**src/rtl/bcd_pkg.sv**
```systemverilog
// Shared types and constants for the digit-serial BCD adder.
`timescale 1ns/1ps
package bcd_pkg;

    typedef enum logic [1:0] {
        IDLE = 2'd0,
        ADD  = 2'd1,
        DONE = 2'd2
    } state_t;

    typedef logic [3:0] digit_t;

    localparam digit_t BCD_MAX  = 4'd9;
    localparam digit_t BCD_CORR = 4'd6;

endpackage

```
**src/rtl/bcd_digit_add.sv**
```systemverilog
// Single-digit BCD add with decimal correction and invalid-digit detection.
`timescale 1ns/1ps
module bcd_digit_add
    import bcd_pkg::*;
(
    input  digit_t a,
    input  digit_t b,
    input  logic   cin,
    output digit_t s,
    output logic   cout,
    output logic   invalid
);

    logic [4:0] t;

    always_comb begin
        t       = {1'b0, a} + {1'b0, b} + {4'b0, cin};
        s       = t[3:0];
        cout    = 1'b0;
        // Adding 6 modulo 16 skips the six non-decimal codes.
        if (t > {1'b0, BCD_MAX}) begin
            s    = t[3:0] + BCD_CORR;
            cout = 1'b1;
        end
        invalid = (a > BCD_MAX) || (b > BCD_MAX);
    end

endmodule

```
**src/rtl/bcd_serial_adder.sv**
```systemverilog
// Digit-serial NDIG-digit BCD adder, LSD first, one digit per clock.
// Optional subtract mode (A-B by nines complement) under BCD_SERIAL_ADDER_SUB_EN.
//
// state | meaning
// IDLE  | waiting for start after reset
// ADD   | one digit processed per clock, index 0..NDIG-1
// DONE  | result valid and held; start accepted as in IDLE
`timescale 1ns/1ps
module bcd_serial_adder
    import bcd_pkg::*;
#(
    parameter int NDIG = 4
) (
    input  logic              clk,
    input  logic              rst,
    input  logic              start,
`ifdef BCD_SERIAL_ADDER_SUB_EN
    input  logic              sub,
`endif
    input  logic [4*NDIG-1:0] a,
    input  logic [4*NDIG-1:0] b,
    output logic              busy,
    output logic              done,
    output logic [4*NDIG-1:0] sum,
    output logic              cout,
    output logic              err
);

    localparam int IW = (NDIG > 1) ? $clog2(NDIG) : 1;
    localparam logic [IW-1:0] LAST = IW'(NDIG - 1);

    state_t            state_q, state_d;
    logic [4*NDIG-1:0] a_q, a_d, b_q, b_d, sum_q, sum_d;
    logic [IW-1:0]     idx_q, idx_d;
    logic              carry_q, carry_d, cout_q, cout_d, err_q, err_d;
    logic              sub_q, sub_d;

    digit_t a_dig, b_dig, b_eff, s_dig;
    logic   co_dig, inv_dig, err_dig, init_carry;

    always_comb begin
        a_dig = '0;
        b_dig = '0;
        for (int i = 0; i < NDIG; i++) begin
            if (idx_q == IW'(i)) begin
                a_dig = a_q[4*i +: 4];
                b_dig = b_q[4*i +: 4];
            end
        end
        b_eff = sub_q ? (BCD_MAX - b_dig) : b_dig;
        // Validity is judged on the original B digit, not its complement.
        err_dig = inv_dig || (b_dig > BCD_MAX);
    end

    bcd_digit_add u_digit (
        .a       (a_dig),
        .b       (b_eff),
        .cin     (carry_q),
        .s       (s_dig),
        .cout    (co_dig),
        .invalid (inv_dig)
    );

`ifdef BCD_SERIAL_ADDER_SUB_EN
    assign init_carry = sub;
`else
    assign init_carry = 1'b0;
`endif

    always_comb begin
        state_d = state_q;
        a_d     = a_q;
        b_d     = b_q;
        sum_d   = sum_q;
        idx_d   = idx_q;
        carry_d = carry_q;
        cout_d  = cout_q;
        err_d   = err_q;
        sub_d   = sub_q;
        case (state_q)
            IDLE, DONE: begin
                if (start) begin
                    state_d = ADD;
                    a_d     = a;
                    b_d     = b;
                    idx_d   = '0;
                    carry_d = init_carry;
                    sub_d   = init_carry;
                    sum_d   = '0;
                    cout_d  = 1'b0;
                    err_d   = 1'b0;
                end
            end
            ADD: begin
                for (int i = 0; i < NDIG; i++) begin
                    if (idx_q == IW'(i)) sum_d[4*i +: 4] = s_dig;
                end
                carry_d = co_dig;
                err_d   = err_q || err_dig;
                idx_d   = idx_q + IW'(1);
                if (idx_q == LAST) begin
                    state_d = DONE;
                    idx_d   = '0;
                    cout_d  = co_dig;
                    if (err_d) begin
                        sum_d  = '0;
                        cout_d = 1'b0;
                    end
                end
            end
            default: state_d = IDLE;
        endcase
    end

    always_ff @(posedge clk) begin
        if (rst) begin
            state_q <= IDLE;
            a_q     <= '0;
            b_q     <= '0;
            sum_q   <= '0;
            idx_q   <= '0;
            carry_q <= 1'b0;
            cout_q  <= 1'b0;
            err_q   <= 1'b0;
            sub_q   <= 1'b0;
        end else begin
            state_q <= state_d;
            a_q     <= a_d;
            b_q     <= b_d;
            sum_q   <= sum_d;
            idx_q   <= idx_d;
            carry_q <= carry_d;
            cout_q  <= cout_d;
            err_q   <= err_d;
            sub_q   <= sub_d;
        end
    end

    assign busy = (state_q == ADD);
    assign done = (state_q == DONE);
    assign sum  = sum_q;
    assign cout = cout_q;
    assign err  = err_q;

endmodule

```
**config.mk**
```make
export PLATFORM = asap7
export DESIGN_NAME = bcd_serial_adder
export DESIGN_NICKNAME = d
export VERILOG_FILES = /design/src/rtl/bcd_pkg.sv /design/src/rtl/bcd_digit_add.sv /design/src/rtl/bcd_serial_adder.sv
export SDC_FILE = /design/constraint.sdc
export NUM_CORES = 1
export LEC_CHECK = 0
export ABC_AREA = 0
export BUFFER_PORTS_ARGS = -buffer_cell BUFx2_ASAP7_75t_R
export CAP_MARGIN = 5
export CORE_AREA = 3 3 11.9 12.1
export CORNER = BC
export CTS_CLUSTER_DIAMETER = 20
export CTS_CLUSTER_SIZE = 8
export DETAILED_ROUTE_END_ITERATION = 8
export DIE_AREA = 0 0 14.9 15.1
export PLACE_DENSITY_LB_ADDON = 0.12
export SYNTH_ARGS = -nofsm -noshare
export SYNTH_HDL_FRONTEND = slang
export SYNTH_SLANG_ARGS = --single-unit
```
**constraint.sdc**
```tcl
# times in ps, capacitances in fF
create_clock -name clk -period 490 [get_ports clk]
set_input_delay 98 -clock clk [delete_from_list [all_inputs] [get_ports clk]]
set_output_delay 98 -clock clk [all_outputs]
set_load 2 [all_outputs]
```
==> flow_results.org, run 1 <==
** Status
- Status :: complete, no violations

** Detailed routing
- Initial DRC count :: 132
- For this run, the detailed router's first-pass iteration total came to 4.
- DRC violations left :: 0
- In the routed layout, each cell is associated on average with a via count of 6.77.
- The count of nets left with antenna violations once routing finished came out at 0.
- Via count :: 2945
- Summed over all layers, the routed wires come to 866 um.
- Average detailed-routed wire length per instance :: 1.99 um

** CTS
- TritonCTS built the clock tree.
- Clk buf depth :: 2
- Hold Buf Count CTS :: 0
- Post-CTS repair changed the size of 0 cells.
- Reg clk slew, reported paths :: 38 ps
- Counting every sink on the clock net gives 55.
- Clock latency on the worst-skew pair, taken at its later pin, is 45 ps.
- The H-tree was split into 2 levels.
- Number of buffers created by CTS :: 5
- Root cell of the clock tree :: BUFx2_ASAP7_75t_R
- Post-CTS Setup Repair Bufs :: 0

** Die
- Horizontal extent of the die :: 14.9 um
- IO Pins :: 55
- Vert. Die Dim :: 15.1 um
- Area of the core region :: 76.5 um^2
- Row cnt :: 32
- Area enclosed by the die boundary :: 225 um^2
- For this configuration, the core starts out at a cell density of 54.5%.

** Yosys
- The most common cell in the synthesized netlist is NAND2x1_ASAP7_75t_R.
- Synthesis instantiated 34 different standard cells from the library.
- Count of yosys warnings during synthesis :: 1
- After synthesis the netlist holds a flip-flop and latch count of 55.
- Fraction of synthesized cell area taken by the top area cell type :: 38.4%
- Post-Syn Nets :: 368
- Proportion of synthesized flip-flops having asynchronous set or reset :: 0%
- Most common flop cell mapped by yosys :: DFFHQNx1_ASAP7_75t_R
- By area the synthesized netlist is led by DFFHQNx1_ASAP7_75t_R 38%, OA211x2_ASAP7_75t_R 13%, NAND2x1_ASAP7_75t_R 12%.
- Mean instance size in the synthesized netlist :: 0.126 um^2
- Synthesis produced a netlist whose cell count is 330.
- The cell area that synthesis handed to floorplanning was 41.7 um^2.
- Leading area contributor after synthesis :: DFFHQNx1_ASAP7_75t_R
- Cell types with the highest counts after synthesis :: 58 x NAND2x1_ASAP7_75t_R, 55 x DFFHQNx1_ASAP7_75t_R, 46 x OA211x2_ASAP7_75t_R, 42 x INVx1_ASAP7_75t_R, 18 x BUFx2_ASAP7_75t_R
- Sequential cells were found to cover 38.4% of the synthesized design area.

** Global route
- The first global-routing pass estimated 1350 um of wire.
- Overflow left after global routing :: 0
- Global routing consumed, over all layers together, 4.57% of the routing resources.
- Entering global routing, the biggest net connects 46 pins.
- The via count of the first global-routing pass came to 2744.

** Job
- # Max-Cap Violations :: 0

** Placement
- Placed cell count :: 427
- Timing analysis after detailed placement gives a worst setup slack of 43.6 ps.
- HPWL after detailed placement :: 684 um
- Weighted congestion at the end of routability-driven global placement :: 0.587
- PortBufs :: 54

** STA
- Transition time at the pin with the least slew margin :: 171 ps
- RSZ-0062 raised after global routing :: false
- The clock period could shrink to 451 ps.
- Highest clock rate :: 2220 MHz
- Final hold viol count :: 0
- Final worst clock skew :: 5.98 ps
- Final setup violation count :: 0
- Adding up every negative setup slack in the final design gives 0 ps.
- Final critical-path setup slack :: 38.6 ps
- The final count of pins violating max slew is 0.
- Share of the clock period used by the worst path after layout :: 92.1%
- Headroom to the max-slew limit came out at 46.5%.

** Critical path
- In this run the worst path has a maximum fanout of 13.
- The cell that appears most often on the critical path is INVx1_ASAP7_75t_R.
- The worst setup path is launched from a register.
- The critical path goes through INVx1 > OA211x2 > AO21x1 > FAx1 > INVx1 > MAJx2 > MAJx2 > FAx1 > INVx1 > NAND2x1 > OR3x1 > AO21x1 > AND3x1 > NOR2x1 > AO32x1.
- The worst register-to-register path ends at sum[5].
- By startpoint and endpoint, the worst setup path is classified as reg -> reg.
- The worst register-to-register path begins at idx_q[0].
- Worst path max stage delay :: 69 ps
- The setup check on the worst reg-to-reg path leaves a slack of 39 ps.
- Master of the slowest instance on the critical path :: DFFHQNx1_ASAP7_75t_R
- Data arrival time of the critical path :: 485 ps
- CP Buf/Inv Count :: 3
- The number of cells on the worst reg-to-reg path is 15.
- Family of cells with the greatest summed delay on the critical path :: adder cells
- Worst setup EP type :: register
- At the worst endpoint, the required time is 523 ps.

** Power and ir drop
- Summed over all nets, the switching power comes to 128 uW.
- Clock power frac :: 22.8%
- Across the VDD grid, the largest voltage drop is 2.19 mV.
- Switching fraction of total power :: 31.7%
- Power density normalized to cell area :: 8610 mW/mm^2
- Of the total power, registers draw 48.3%.
- Leakage power of the design :: 29.4 nW
- Cell internal power dissipation :: 275 uW
- Share of power burned in combinational logic :: 28.9%

** Final layout
- Cell Count, Final, Fillers Out :: 435
- Cells with a size suffix above 1 make up 39.4% of the layout.
- ANT cells :: 0
- Relative to the synthesized area, the layout overhead comes to 12.0%.
- The net count of the finished layout is 408.

** Hold path
- Counting instances, the worst hold path has a depth of 1.
- The worst hold path terminates at sum[1].
- The worst hold path belongs to the class reg -> reg.
- The startpoint identified for the worst hold timing path is sum[1].
layer usage:
metal  up-vias  wire length [um]  GRT usage, %
M1        1199                 -             -
M2        1564               342          9.49
M3         156               366          8.09
M4          26               111          3.04
M5           0                46          1.81
M6           0                 0             0
M7           -                 0             0
power groups by stage:
stage | Clock (mW) | Combinational, mW | Sequential, mW
global placement | 0 | 0.115 | 0.201
CTS | 0.0927 | 0.116 | 0.195
finish | 0.0916 | 0.116 | 0.195
global route | 0.0959 | 0.122 | 0.196
detailed placement | 0 | 0.116 | 0.201
floorplan | 0 | 0.102 | 0.198
layout by cell type (no fill, tap or decap), drive strengths merged, types with 4 or more instances in the layout:
cell	count
AND2	9
AND3	6
AO21	8
AO32	11
AOI21	4
BUF	63
DFFHQN	55
INV	43
NAND2	58
NOR2	11
OA21	6
OA211	46
OAI21	6
OAI22	5
OR2	13
OR3	8
OR4	5
how the worst max path moves through the flow:
stage	start	to	cells past startpoint
6_report	idx_q[0]	sum[5]	15
5_1_grt	idx_q[0]	sum[9]	15
4_1_cts	idx_q[0]	sum[9]	15
3_5_place_dp	idx_q[0]	sum[9]	15
3_3_place_gp	idx_q[0]	sum[13]	15
2_1_floorplan	idx_q[1]	sum[5]	18
cell type report:
cell class,count,area [um^2]
Fill cell,453,29.8
Multi-Input combinational cell,209,21.8
Sequential cell,55,16.0
Timing Repair Buffer,56,4.11
Inverter,43,1.90
Tap cell,64,1.87
Clock buffer,7,0.714
Clock inverter,1,0.321
flip-flops by register name (all words and copies together) (netlist names):
register,cells
a_q,16
b_q,16
carry_q,1
cout,1
err,1
idx_q,2
state_q,2
sum,16
worst register-to-register path, stage by stage, from the launching register on:
cell and delay, ps:
DFFHQNx1_ASAP7_75t_R 69, INVx1_ASAP7_75t_R 44, OA211x2_ASAP7_75t_R 45, AO21x1_ASAP7_75t_R 21
FAx1_ASAP7_75t_R 18, INVx1_ASAP7_75t_R 14, MAJx2_ASAP7_75t_R 22, MAJx2_ASAP7_75t_R 21
FAx1_ASAP7_75t_R 65, INVx1_ASAP7_75t_R 21, NAND2x1_ASAP7_75t_R 11, OR3x1_ASAP7_75t_R 24
AO21x1_ASAP7_75t_R 16, AND3x1_ASAP7_75t_R 19, NOR2x1_ASAP7_75t_R 13, AO32x1_ASAP7_75t_R 18
metrics by stage:
step | total power [mW] | hold slack [ps] | area (um^2) | utilization, %
after detailed placement | 0.317 | 35.4 | 45.7 | 59.7
final | 0.403 | 36.7 | 46.7 | 61.1
after global placement | 0.316 | 35.2 | 45.7 | 59.7
after CTS | 0.404 | 36.7 | 46.7 | 61.1
after global routing | 0.413 | 37.7 | 46.7 | 61.1
after floorplan | 0.301 | 34.3 | 41.7 | -
cells by family after synthesis:
family          share of synthesized area, %
flops                                   38.4
simple gates                            24.5
buf+inv                                 9.50
compound gates                          25.1
xor+xnor                               0.384
fa+ha+maj                               2.10
Power figures use the tool's default switching activity.
==> run 2, diff against run 1 <==
- ABC_AREA: 0 -> 1
- CORE_AREA: 3 3 11.9 12.1 -> 3 3 12.3 12.5
- DIE_AREA: 0 0 14.9 15.1 -> 0 0 15.3 15.5
==> flow_results.org, run 2 <==
** Hold path
- The path class of the lowest-slack min-delay path was reg -> reg (unchanged).

** Final layout
- The final cell count without fillers was 465 (was 435).
- Commonest cells after routing, fill and taps aside: 59 x BUFx2_ASAP7_75t_R, 55 x DFFHQNx1_ASAP7_75t_R, 48 x NAND2x1_ASAP7_75t_R (was 59 x BUFx2_ASAP7_75t_R, 57 x NAND2x1_ASAP7_75t_R, 55 x DFFHQNx1_ASAP7_75t_R).
- The synthesis-to-layout area growth is 10.7% (was 12.0%).
- The core utilization of the finished layout is 59.5% (was 61.1%).
- Net count reported at finish :: 434 (was 408)
- Most common cell after layout, fill and taps aside :: BUFx2_ASAP7_75t_R (unchanged)
- The filler cell count is 506 (was 453).
- Final non-filler cell area :: 50.5 um^2 (was 46.7 um^2)
- The number of diodes added for antenna fixing is 0 (unchanged).
- The ratio of cells with drive above 1 in the final layout was 35.5% (was 39.4%).

** Detailed routing
- The M2 wire length came to 352 um (was 342 um).
- Average detailed-routed wire length per instance :: 2.02 um (was 1.99 um)
- The aggregate routed wire length came to 941 um (was 866 um).
- The M4 wire length is 118 um (was 111 um).
- The number of iterations in the first detailed-routing pass is 4 (unchanged).
- The per-cell via count in the routed design came to 6.63 (was 6.77).
- The length of routed M3 wiring is 428 um (was 366 um).
- The final routed DRC violation total came to 0 (unchanged).
- The count of antenna-violating nets left after detailed routing came to 0 (unchanged).
- Initial DRC count :: 53 (was 132)
- Via count :: 3085 (was 2945)

** Placement
- HPWL after detailed placement :: 734 um (was 684 um)
- DP Area :: 49.8 um^2 (was 45.7 um^2)
- The final weighted congestion in routability-driven placement was 0.548 (was 0.587).
- Placed cell count :: 457 (was 427)
- PortBufs :: 54 (unchanged)

** Yosys
- The largest family of logic cells by synthesized area is compound AO/OA/AOI/OAI gates (unchanged).
- The post-synthesis sequential area ratio came to 35.2% (was 38.4%).
- Top cells by area, synth: DFFHQNx1_ASAP7_75t_R 35%, NAND2x1_ASAP7_75t_R 9.2%, OA211x2_ASAP7_75t_R 6.4% (was DFFHQNx1_ASAP7_75t_R 38%, OA211x2_ASAP7_75t_R 13%, NAND2x1_ASAP7_75t_R 12%).
- Cell types with the highest counts after synthesis :: 55 x DFFHQNx1_ASAP7_75t_R, 48 x NAND2x1_ASAP7_75t_R, 40 x INVx1_ASAP7_75t_R, 25 x OA211x2_ASAP7_75t_R, 24 x NOR2x1_ASAP7_75t_R (was 58 x NAND2x1_ASAP7_75t_R, 55 x DFFHQNx1_ASAP7_75t_R, 46 x OA211x2_ASAP7_75t_R, 42 x INVx1_ASAP7_75t_R, 18 x BUFx2_ASAP7_75t_R)
- Adder-cell area share of the yosys netlist :: 1.34% (was 2.10%)
- Post-synthesis sequential element count :: 55 (unchanged)
- The net count after synthesis came to 389 (was 368).
- Proportion of synthesized flip-flops having asynchronous set or reset :: 0% (unchanged)
- The total standard cell area after synthesis is 45.6 um^2 (was 41.7 um^2).
- Fraction of the mapped netlist area in compound gates :: 31.0% (was 25.1%)
- The most repeated cell in the gate-level netlist after synthesis is DFFHQNx1_ASAP7_75t_R (was NAND2x1_ASAP7_75t_R).
- Synthesized-area fraction occupied by xor and xnor cells :: 0.352% (was 0.384%)
- The count of unique library cells instantiated by Yosys came to 32 (was 34).
- Mean instance size in the synthesized netlist :: 0.130 um^2 (was 0.126 um^2)
- The total number of yosys warnings was 1 (unchanged).
- The simple-gate area share of the yosys netlist is 23.2% (was 24.5%).
- The dominant register cell in the synthesized netlist was DFFHQNx1_ASAP7_75t_R (unchanged).
- Cells after synthesis :: 351 (was 330)
- The area share of the largest cell type after synthesis came to 35.2% (was 38.4%).
- The library cell with the largest summed area after synthesis is DFFHQNx1_ASAP7_75t_R (unchanged).

** CTS
- The hold buffer count at CTS is 0 (unchanged).
- # clock sinks :: 55 (unchanged)
- The TritonCTS clock tree is done (unchanged).
- Number of buffers created by CTS :: 5 (unchanged)
- Reg clk slew, reported paths :: 41 ps (was 38 ps)
- Number of instances resized during post-cts repair :: 0 (unchanged)
- Root cell of the clock tree :: BUFx2_ASAP7_75t_R (unchanged)
- The H-tree depth reported by CTS came to 2 (unchanged).
- Clk buf depth :: 2 (unchanged)
- Worst-skew pair later-pin latency :: 46 ps (was 45 ps)
- Post-CTS Setup Repair Bufs :: 0 (unchanged)

** Die
- The number of placed I/O pins came to 55 (unchanged).
- Vert. Die Dim :: 15.5 um (was 15.1 um)
- The horizontal extent of the die was 15.3 um (was 14.9 um).
- Row cnt :: 34 (was 32)
- The overall die area came to 237 um^2 (was 225 um^2).
- The starting density of the core was 53.8% (was 54.5%).
- Area of the core region :: 84.8 um^2 (was 76.5 um^2)

** STA
- The largest clock skew in the final design was 5.36 ps (was 5.98 ps).
- The time the worst path needs with I/O delays and setup is 444 ps (was 451 ps).
- RSZ-0062 raised after global routing :: false (unchanged)
- The total negative slack for setup checks was 0 ps (unchanged).
- Highest clock rate :: 2250 MHz (was 2220 MHz)
- Share of the clock period used by the worst path after layout :: 90.7% (was 92.1%)
- Tightest hold margin :: 40.5 ps (was 36.7 ps)
- Worst slew margin relative to its limit :: 32.1% (was 46.5%)
- Number of max-slew violations in the final report :: 0 (unchanged)
- Transition time at the pin with the least slew margin :: 217 ps (was 171 ps)
- The final-report hold violation count came to 0 (unchanged).
- The final count of negative-setup-slack endpoints came to 0 (unchanged).

** Power and ir drop
- Switching fraction of total power :: 37.1% (was 31.7%)
- Leakage power of the design :: 30.3 nW (was 29.4 nW)
- The maximum vdd ir drop is 2.10 mV (was 2.19 mV).
- Share of power burned in combinational logic :: 32.9% (was 28.9%)
- Sequential share of power :: 47.5% (was 48.3%)
- The clock power share is 19.6% (was 22.8%).
- The net switching power is 154 uW (was 128 uW).
- The power density over the cells came to 8220 mW/mm^2 (was 8610 mW/mm^2).
- Cell internal power dissipation :: 261 uW (was 275 uW)

** Critical path
- Worst path most repeated cell :: OA21x2_ASAP7_75t_R (was INVx1_ASAP7_75t_R)
- Required @ worst endpoint :: 524 ps (was 523 ps)
- CP Max Fanout :: 14 (was 13)
- The data arrival time at the worst-slack endpoint was 478 ps (was 485 ps).
- Master of the slowest instance on the critical path :: FAx1_ASAP7_75t_R (was DFFHQNx1_ASAP7_75t_R)
- The kind of launch point of the worst setup path is a register (unchanged).
- The worst stage delay on the critical path is 76 ps (was 69 ps).
- The critical path endpoint category is a register (unchanged).
- The category of the most critical setup path was reg -> reg (unchanged).
- Register-to-register setup slack :: 46 ps (was 39 ps)
- Cells traversed along the worst timing path :: INVx5 > NAND2x2 > OA22x2 > OA21x2 > OAI21x1 > FAx1 > INVx1 > OA21x2 > OA21x2 > FAx1 > INVx1 > AOI211x1 > AOI21x1 > OAI21x1 > AOI21x1 (was INVx1 > OA211x2 > AO21x1 > FAx1 > INVx1 > MAJx2 > MAJx2 > FAx1 > INVx1 > NAND2x1 > OR3x1 > AO21x1 > AND3x1 > NOR2x1 > AO32x1)

** Global route
- Number of global-route vias before repair :: 3003 (was 2744)
- The maximum number of pins on one net before global-route repair came to 61 (was 46).
- The final global-route overflow total came to 0 (unchanged).
- The first-pass GRT wire length is 1520 um (was 1350 um).
- GR Util All Layers :: 4.84% (was 4.57%)

** Status
- Status: complete, no violations (unchanged).

** Job
- # Max-Cap Violations :: 0 (unchanged)
## run 2: changes by cell type after synthesis, moves of 6 or more
| cell | delta |
|---|---|
| OA211x2_ASAP7_75t_R | -21 |
| AOI21x1_ASAP7_75t_R | +19 |
| OA21x2_ASAP7_75t_R | +15 |
| OAI21x1_ASAP7_75t_R | +14 |
| NOR2x1_ASAP7_75t_R | +13 |
| AOI22x1_ASAP7_75t_R | +12 |
| OR2x2_ASAP7_75t_R | -11 |
| AO32x1_ASAP7_75t_R | -10 |
| NAND2x1_ASAP7_75t_R | -10 |
| NAND3x1_ASAP7_75t_R | +7 |
| OR3x1_ASAP7_75t_R | -7 |
| BUFx2_ASAP7_75t_R | -6 |
## run 2: critical path: cells and delay by family, from the launching register on
| kind | cells | cell delay [ps] |
|---|---|---|
| adders and majority gates | 2 | 94 |
| AOI/OAI and AO/OA | 9 | 159 |
| DFF | 1 | 76 |
| buffers and inverters | 3 | 65 |
| and+or+nand+nor | 1 | 31 |
## run 2: per-stage QoR
stage          power (mW)  setup WS (ps)
2_1_floorplan       0.320           85.7
3_3_place_gp        0.339           65.1
3_5_place_dp        0.339           55.7
4_1_cts             0.416           48.4
5_1_grt             0.427           33.6
6_report            0.415           45.8
## run 2: cell families after synthesis
family / count (synthesis)
AND/OR/NAND/NOR: 107
buffers and inverters: 63
XOR/XNOR: 1
AO/OA/AOI/OAI: 122
flip-flops: 55
adder cells (fa/ha/maj): 3
## run 2: routing by layer
metal | part of all wire (%) | track usage [%] | vias up
M1 | - | - | 1257
M2 | 37 | 10.1 | 1648
M3 | 45 | 8.96 | 148
M4 | 13 | 3.17 | 32
M5 | 4.4 | 1.57 | 0
M6 | 0 | 0 | 0
M7 | 0 | 0 | -
## run 2: layout make-up
cell class | count | area [um^2] | area share [%]
multi-input cells | 233 | 25.5 | 50.5
well taps | 68 | 1.98 | 3.93
clock buffers | 5 | 0.365 | 0.722
clock inverters | 3 | 0.292 | 0.578
inverters | 43 | 2.01 | 3.99
repair buffers | 58 | 4.29 | 8.49
flip-flops and latches | 55 | 16.0 | 31.8
## run 2: final timing paths
check,startpoint,to,depth (start not counted)
worst min register to register,a_q[13],a_q[13],1
worst max-delay path,idx_q[0],sum[2],15
worst min-delay path,a_q[13],a_q[13],1
worst max register to register,idx_q[0],sum[2],15
## run 2: power groups by stage
stage | clock network (mW) | registers (mW) | logic [mW]
floorplan | 0 | 0.201 | 0.119
global placement | 0 | 0.203 | 0.135
detailed placement | 0 | 0.203 | 0.136
CTS | 0.0818 | 0.197 | 0.137
global route | 0.0857 | 0.198 | 0.143
finish | 0.0813 | 0.197 | 0.137
==> run 3, diff against run 2 <==
- REMOVE_ABC_BUFFERS: unset -> 1
==> flow_results.org, run 3 (synthesized netlist as in run 2, its figures left out) <==
** STA
- The top achievable clock speed came to 2310 MHz (was 2250 MHz).
- Share of the clock period used by the worst path after layout :: 88.5% (was 90.7%)
- The largest clock skew in the final design was 5.87 ps (was 5.36 ps).
- Final setup violation count :: 0 (unchanged)
- Number of max-slew violations in the final report :: 0 (unchanged)
- The time the worst path needs with I/O delays and setup was 434 ps (was 444 ps).
- Final hold viol count :: 0 (unchanged)
- Worst slew margin relative to its limit :: 38.2% (was 32.1%)
- Final critical-path setup slack :: 56.3 ps (was 45.8 ps)
- RSZ-0062 raised after global routing: false (unchanged).
- The total negative slack for setup checks is 0 ps (unchanged).
- The slew at the pin with the worst max-slew slack came to 198 ps (was 217 ps).

** Die
- The site row count is 34 (unchanged).
- Starting utilization of the core area :: 53.8% (unchanged)
- The standard cell core area is 84.8 um^2 (unchanged).
- The number of placed I/O pins came to 55 (unchanged).
- Horizontal extent of the die :: 15.3 um (unchanged)
- Vert. Die Dim :: 15.5 um (unchanged)
- The overall die area is 237 um^2 (unchanged).

** Power and ir drop
- The power density over the cells came to 8550 mW/mm^2 (was 8220 mW/mm^2).
- Worst vdd ir :: 2.45 mV (was 2.10 mV)
- Power Total :: 435 uW (was 415 uW)
- Leakage power of the design :: 30.7 nW (was 30.3 nW)

** CTS
- The number of buffers added by the clock tree synthesis step came to 5 (unchanged).
- Hold Buf Count CTS :: 0 (unchanged)
- Root cell of the clock tree :: BUFx2_ASAP7_75t_R (unchanged)
- The post-CTS resize count was 0 (unchanged).
- H-tree levels :: 2 (unchanged)
- TritonCTS clock tree :: done (unchanged)
- The clock transition at the register clock pins on the worst setup and hold paths after CTS came to 38 ps (was 41 ps).
- Worst-skew pair later-pin latency :: 46 ps (about the same)
- The post-CTS setup buffer count is 0 (unchanged).
- Clk buf depth :: 2 (unchanged)
- The count of clock tree sinks was 55 (unchanged).

** Detailed routing
- DRC violations left :: 0 (unchanged)
- The number of iterations in the first detailed-routing pass came to 4 (unchanged).
- Via count :: 3077 (was 3085)
- The M4 wire length was 98 um (was 118 um).
- Sum of routed wire segments on M2 :: 339 um (was 352 um)
- The DRC marker count from the first detailed-route iteration came to 63 (was 53).
- The aggregate routed wire length is 907 um (was 941 um).
- Average detailed-routed wire length per instance :: 1.95 um (was 2.02 um)
- Vias per inst :: 6.60 (was 6.63)
- Uppermost routed layer :: M5 (unchanged)
- DRT antenna net count :: 0 (unchanged)
- Length of routed M3 wiring :: 417 um (was 428 um)

** Final layout
- Area growth syn-to-layout :: 11.6% (was 10.7%)
- The number of nets in the layout came to 435 (was 434).
- ANT cells :: 0 (unchanged)
- Commonest cells after routing, fill and taps aside: 60 x BUFx2_ASAP7_75t_R, 55 x DFFHQNx1_ASAP7_75t_R, 48 x NAND2x1_ASAP7_75t_R (was 59 x BUFx2_ASAP7_75t_R, 55 x DFFHQNx1_ASAP7_75t_R, 48 x NAND2x1_ASAP7_75t_R).
- Most common cell after layout, fill and taps aside :: BUFx2_ASAP7_75t_R (unchanged)
- Cell Count, Final, Fillers Out :: 466 (was 465)
- The ratio of cells with drive above 1 in the final layout came to 35.7% (was 35.5%).

** Global route
- First-pass GRT wire length :: 1460 um (was 1520 um)
- Overflow left after global routing :: 0 (unchanged)
- The via count of the first global-routing pass came to 2947 (was 3003).
- Pin count of the biggest net entering global routing :: 44 (was 61)
- The overall track demand over capacity in global routing is 4.64% (was 4.84%).

** Critical path
- The data arrival time at the worst-slack endpoint is 466 ps (was 478 ps).
- The cell with the biggest individual delay on the critical path is FAx1_ASAP7_75t_R (unchanged).
- The critical path endpoint category was a register (unchanged).
- Cells traversed along the worst timing path :: INVx5 > NAND2x2 > OA22x2 > OA21x2 > OAI21x1 > FAx1 > INVx1 > OA21x2 > OA21x2 > FAx1 > INVx1 > AOI211x1 > AOI21x1 > OAI21x1 > AOI21x1 (unchanged)
- Family of cells with the greatest summed delay on the critical path :: compound AO/OA/AOI/OAI gates (unchanged)
- CP Buf/Inv Count :: 3 (unchanged)
- Setup CP Type :: reg -> reg (unchanged)
- Worst path max stage delay :: 75 ps (was 76 ps)
- Required @ worst endpoint :: 522 ps (was 524 ps)
- Setup crit start kind :: register (unchanged)
- Worst path most repeated cell :: OA21x2_ASAP7_75t_R (unchanged)
- The maximum fanout along the worst path came to 14 (unchanged).

** Placement
- The final weighted congestion in routability-driven placement was 0.534 (was 0.548).
- The count of port buffers added during placement was 54 (unchanged).
- Placed cell count :: 458 (was 457)
- Worst slack at placement :: 62.5 ps (was 55.7 ps)
- HPWL after detailed placement :: 709 um (was 734 um)

** Job
- The number of maximum-capacitance constraint violations is 0 (unchanged).

** Hold path
- The path class of the lowest-slack min-delay path is reg -> reg (unchanged).

** Status
- Status :: complete, no violations (unchanged)
==> run 3: cell count changes in the layout (fill, tap and decap cells not counted), sizes merged <==
cell  delta
BUF      +3
INV      -2
==> run 3: final timing paths <==
path,startpoint,end,slack [ps],depth (start not counted)
setup / recovery,idx_q[0],sum[2],56,15
hold / removal,b_q[2],b_q[2],41,1
setup reg to reg,idx_q[0],sum[2],56,15
hold reg to reg,b_q[2],b_q[2],41,1
==> run 3: metal layers <==
layer,vias to the layer above,global-route usage [%]
M1,1259,-
M2,1649,9.65
M3,125,8.58
M4,44,2.81
M5,0,1.72
M6,0,0
M7,-,0
==> run 3: final cells by class <==
cell class | instances | area [um^2]
Inverter | 43 | 2.01
Clock buffer | 7 | 0.875
Multi-Input combinational cell | 233 | 25.5
Clock inverter | 1 | 0.117
Tap cell | 68 | 1.98
Fill cell | 493 | 33.9
Timing Repair Buffer | 59 | 4.37
Sequential cell | 55 | 16.0
==> run 3: per-stage QoR <==
stage,util [%],hold slack (ps),area (um^2)
floorplan,-,37.5,43.5
global placement,58.9,39.8,49.9
detailed placement,58.9,40.0,49.9
CTS,60.0,41.6,50.9
global route,60.0,42.9,50.9
finish,60.0,41.5,50.9
==> run 3: report_power, final <==
group / switching, mW / internal (mW)
clock: 0.0575 / 0.0462
sequential: 0.0108 / 0.186
combinational: 0.0810 / 0.0537
total: 0.149 / 0.286
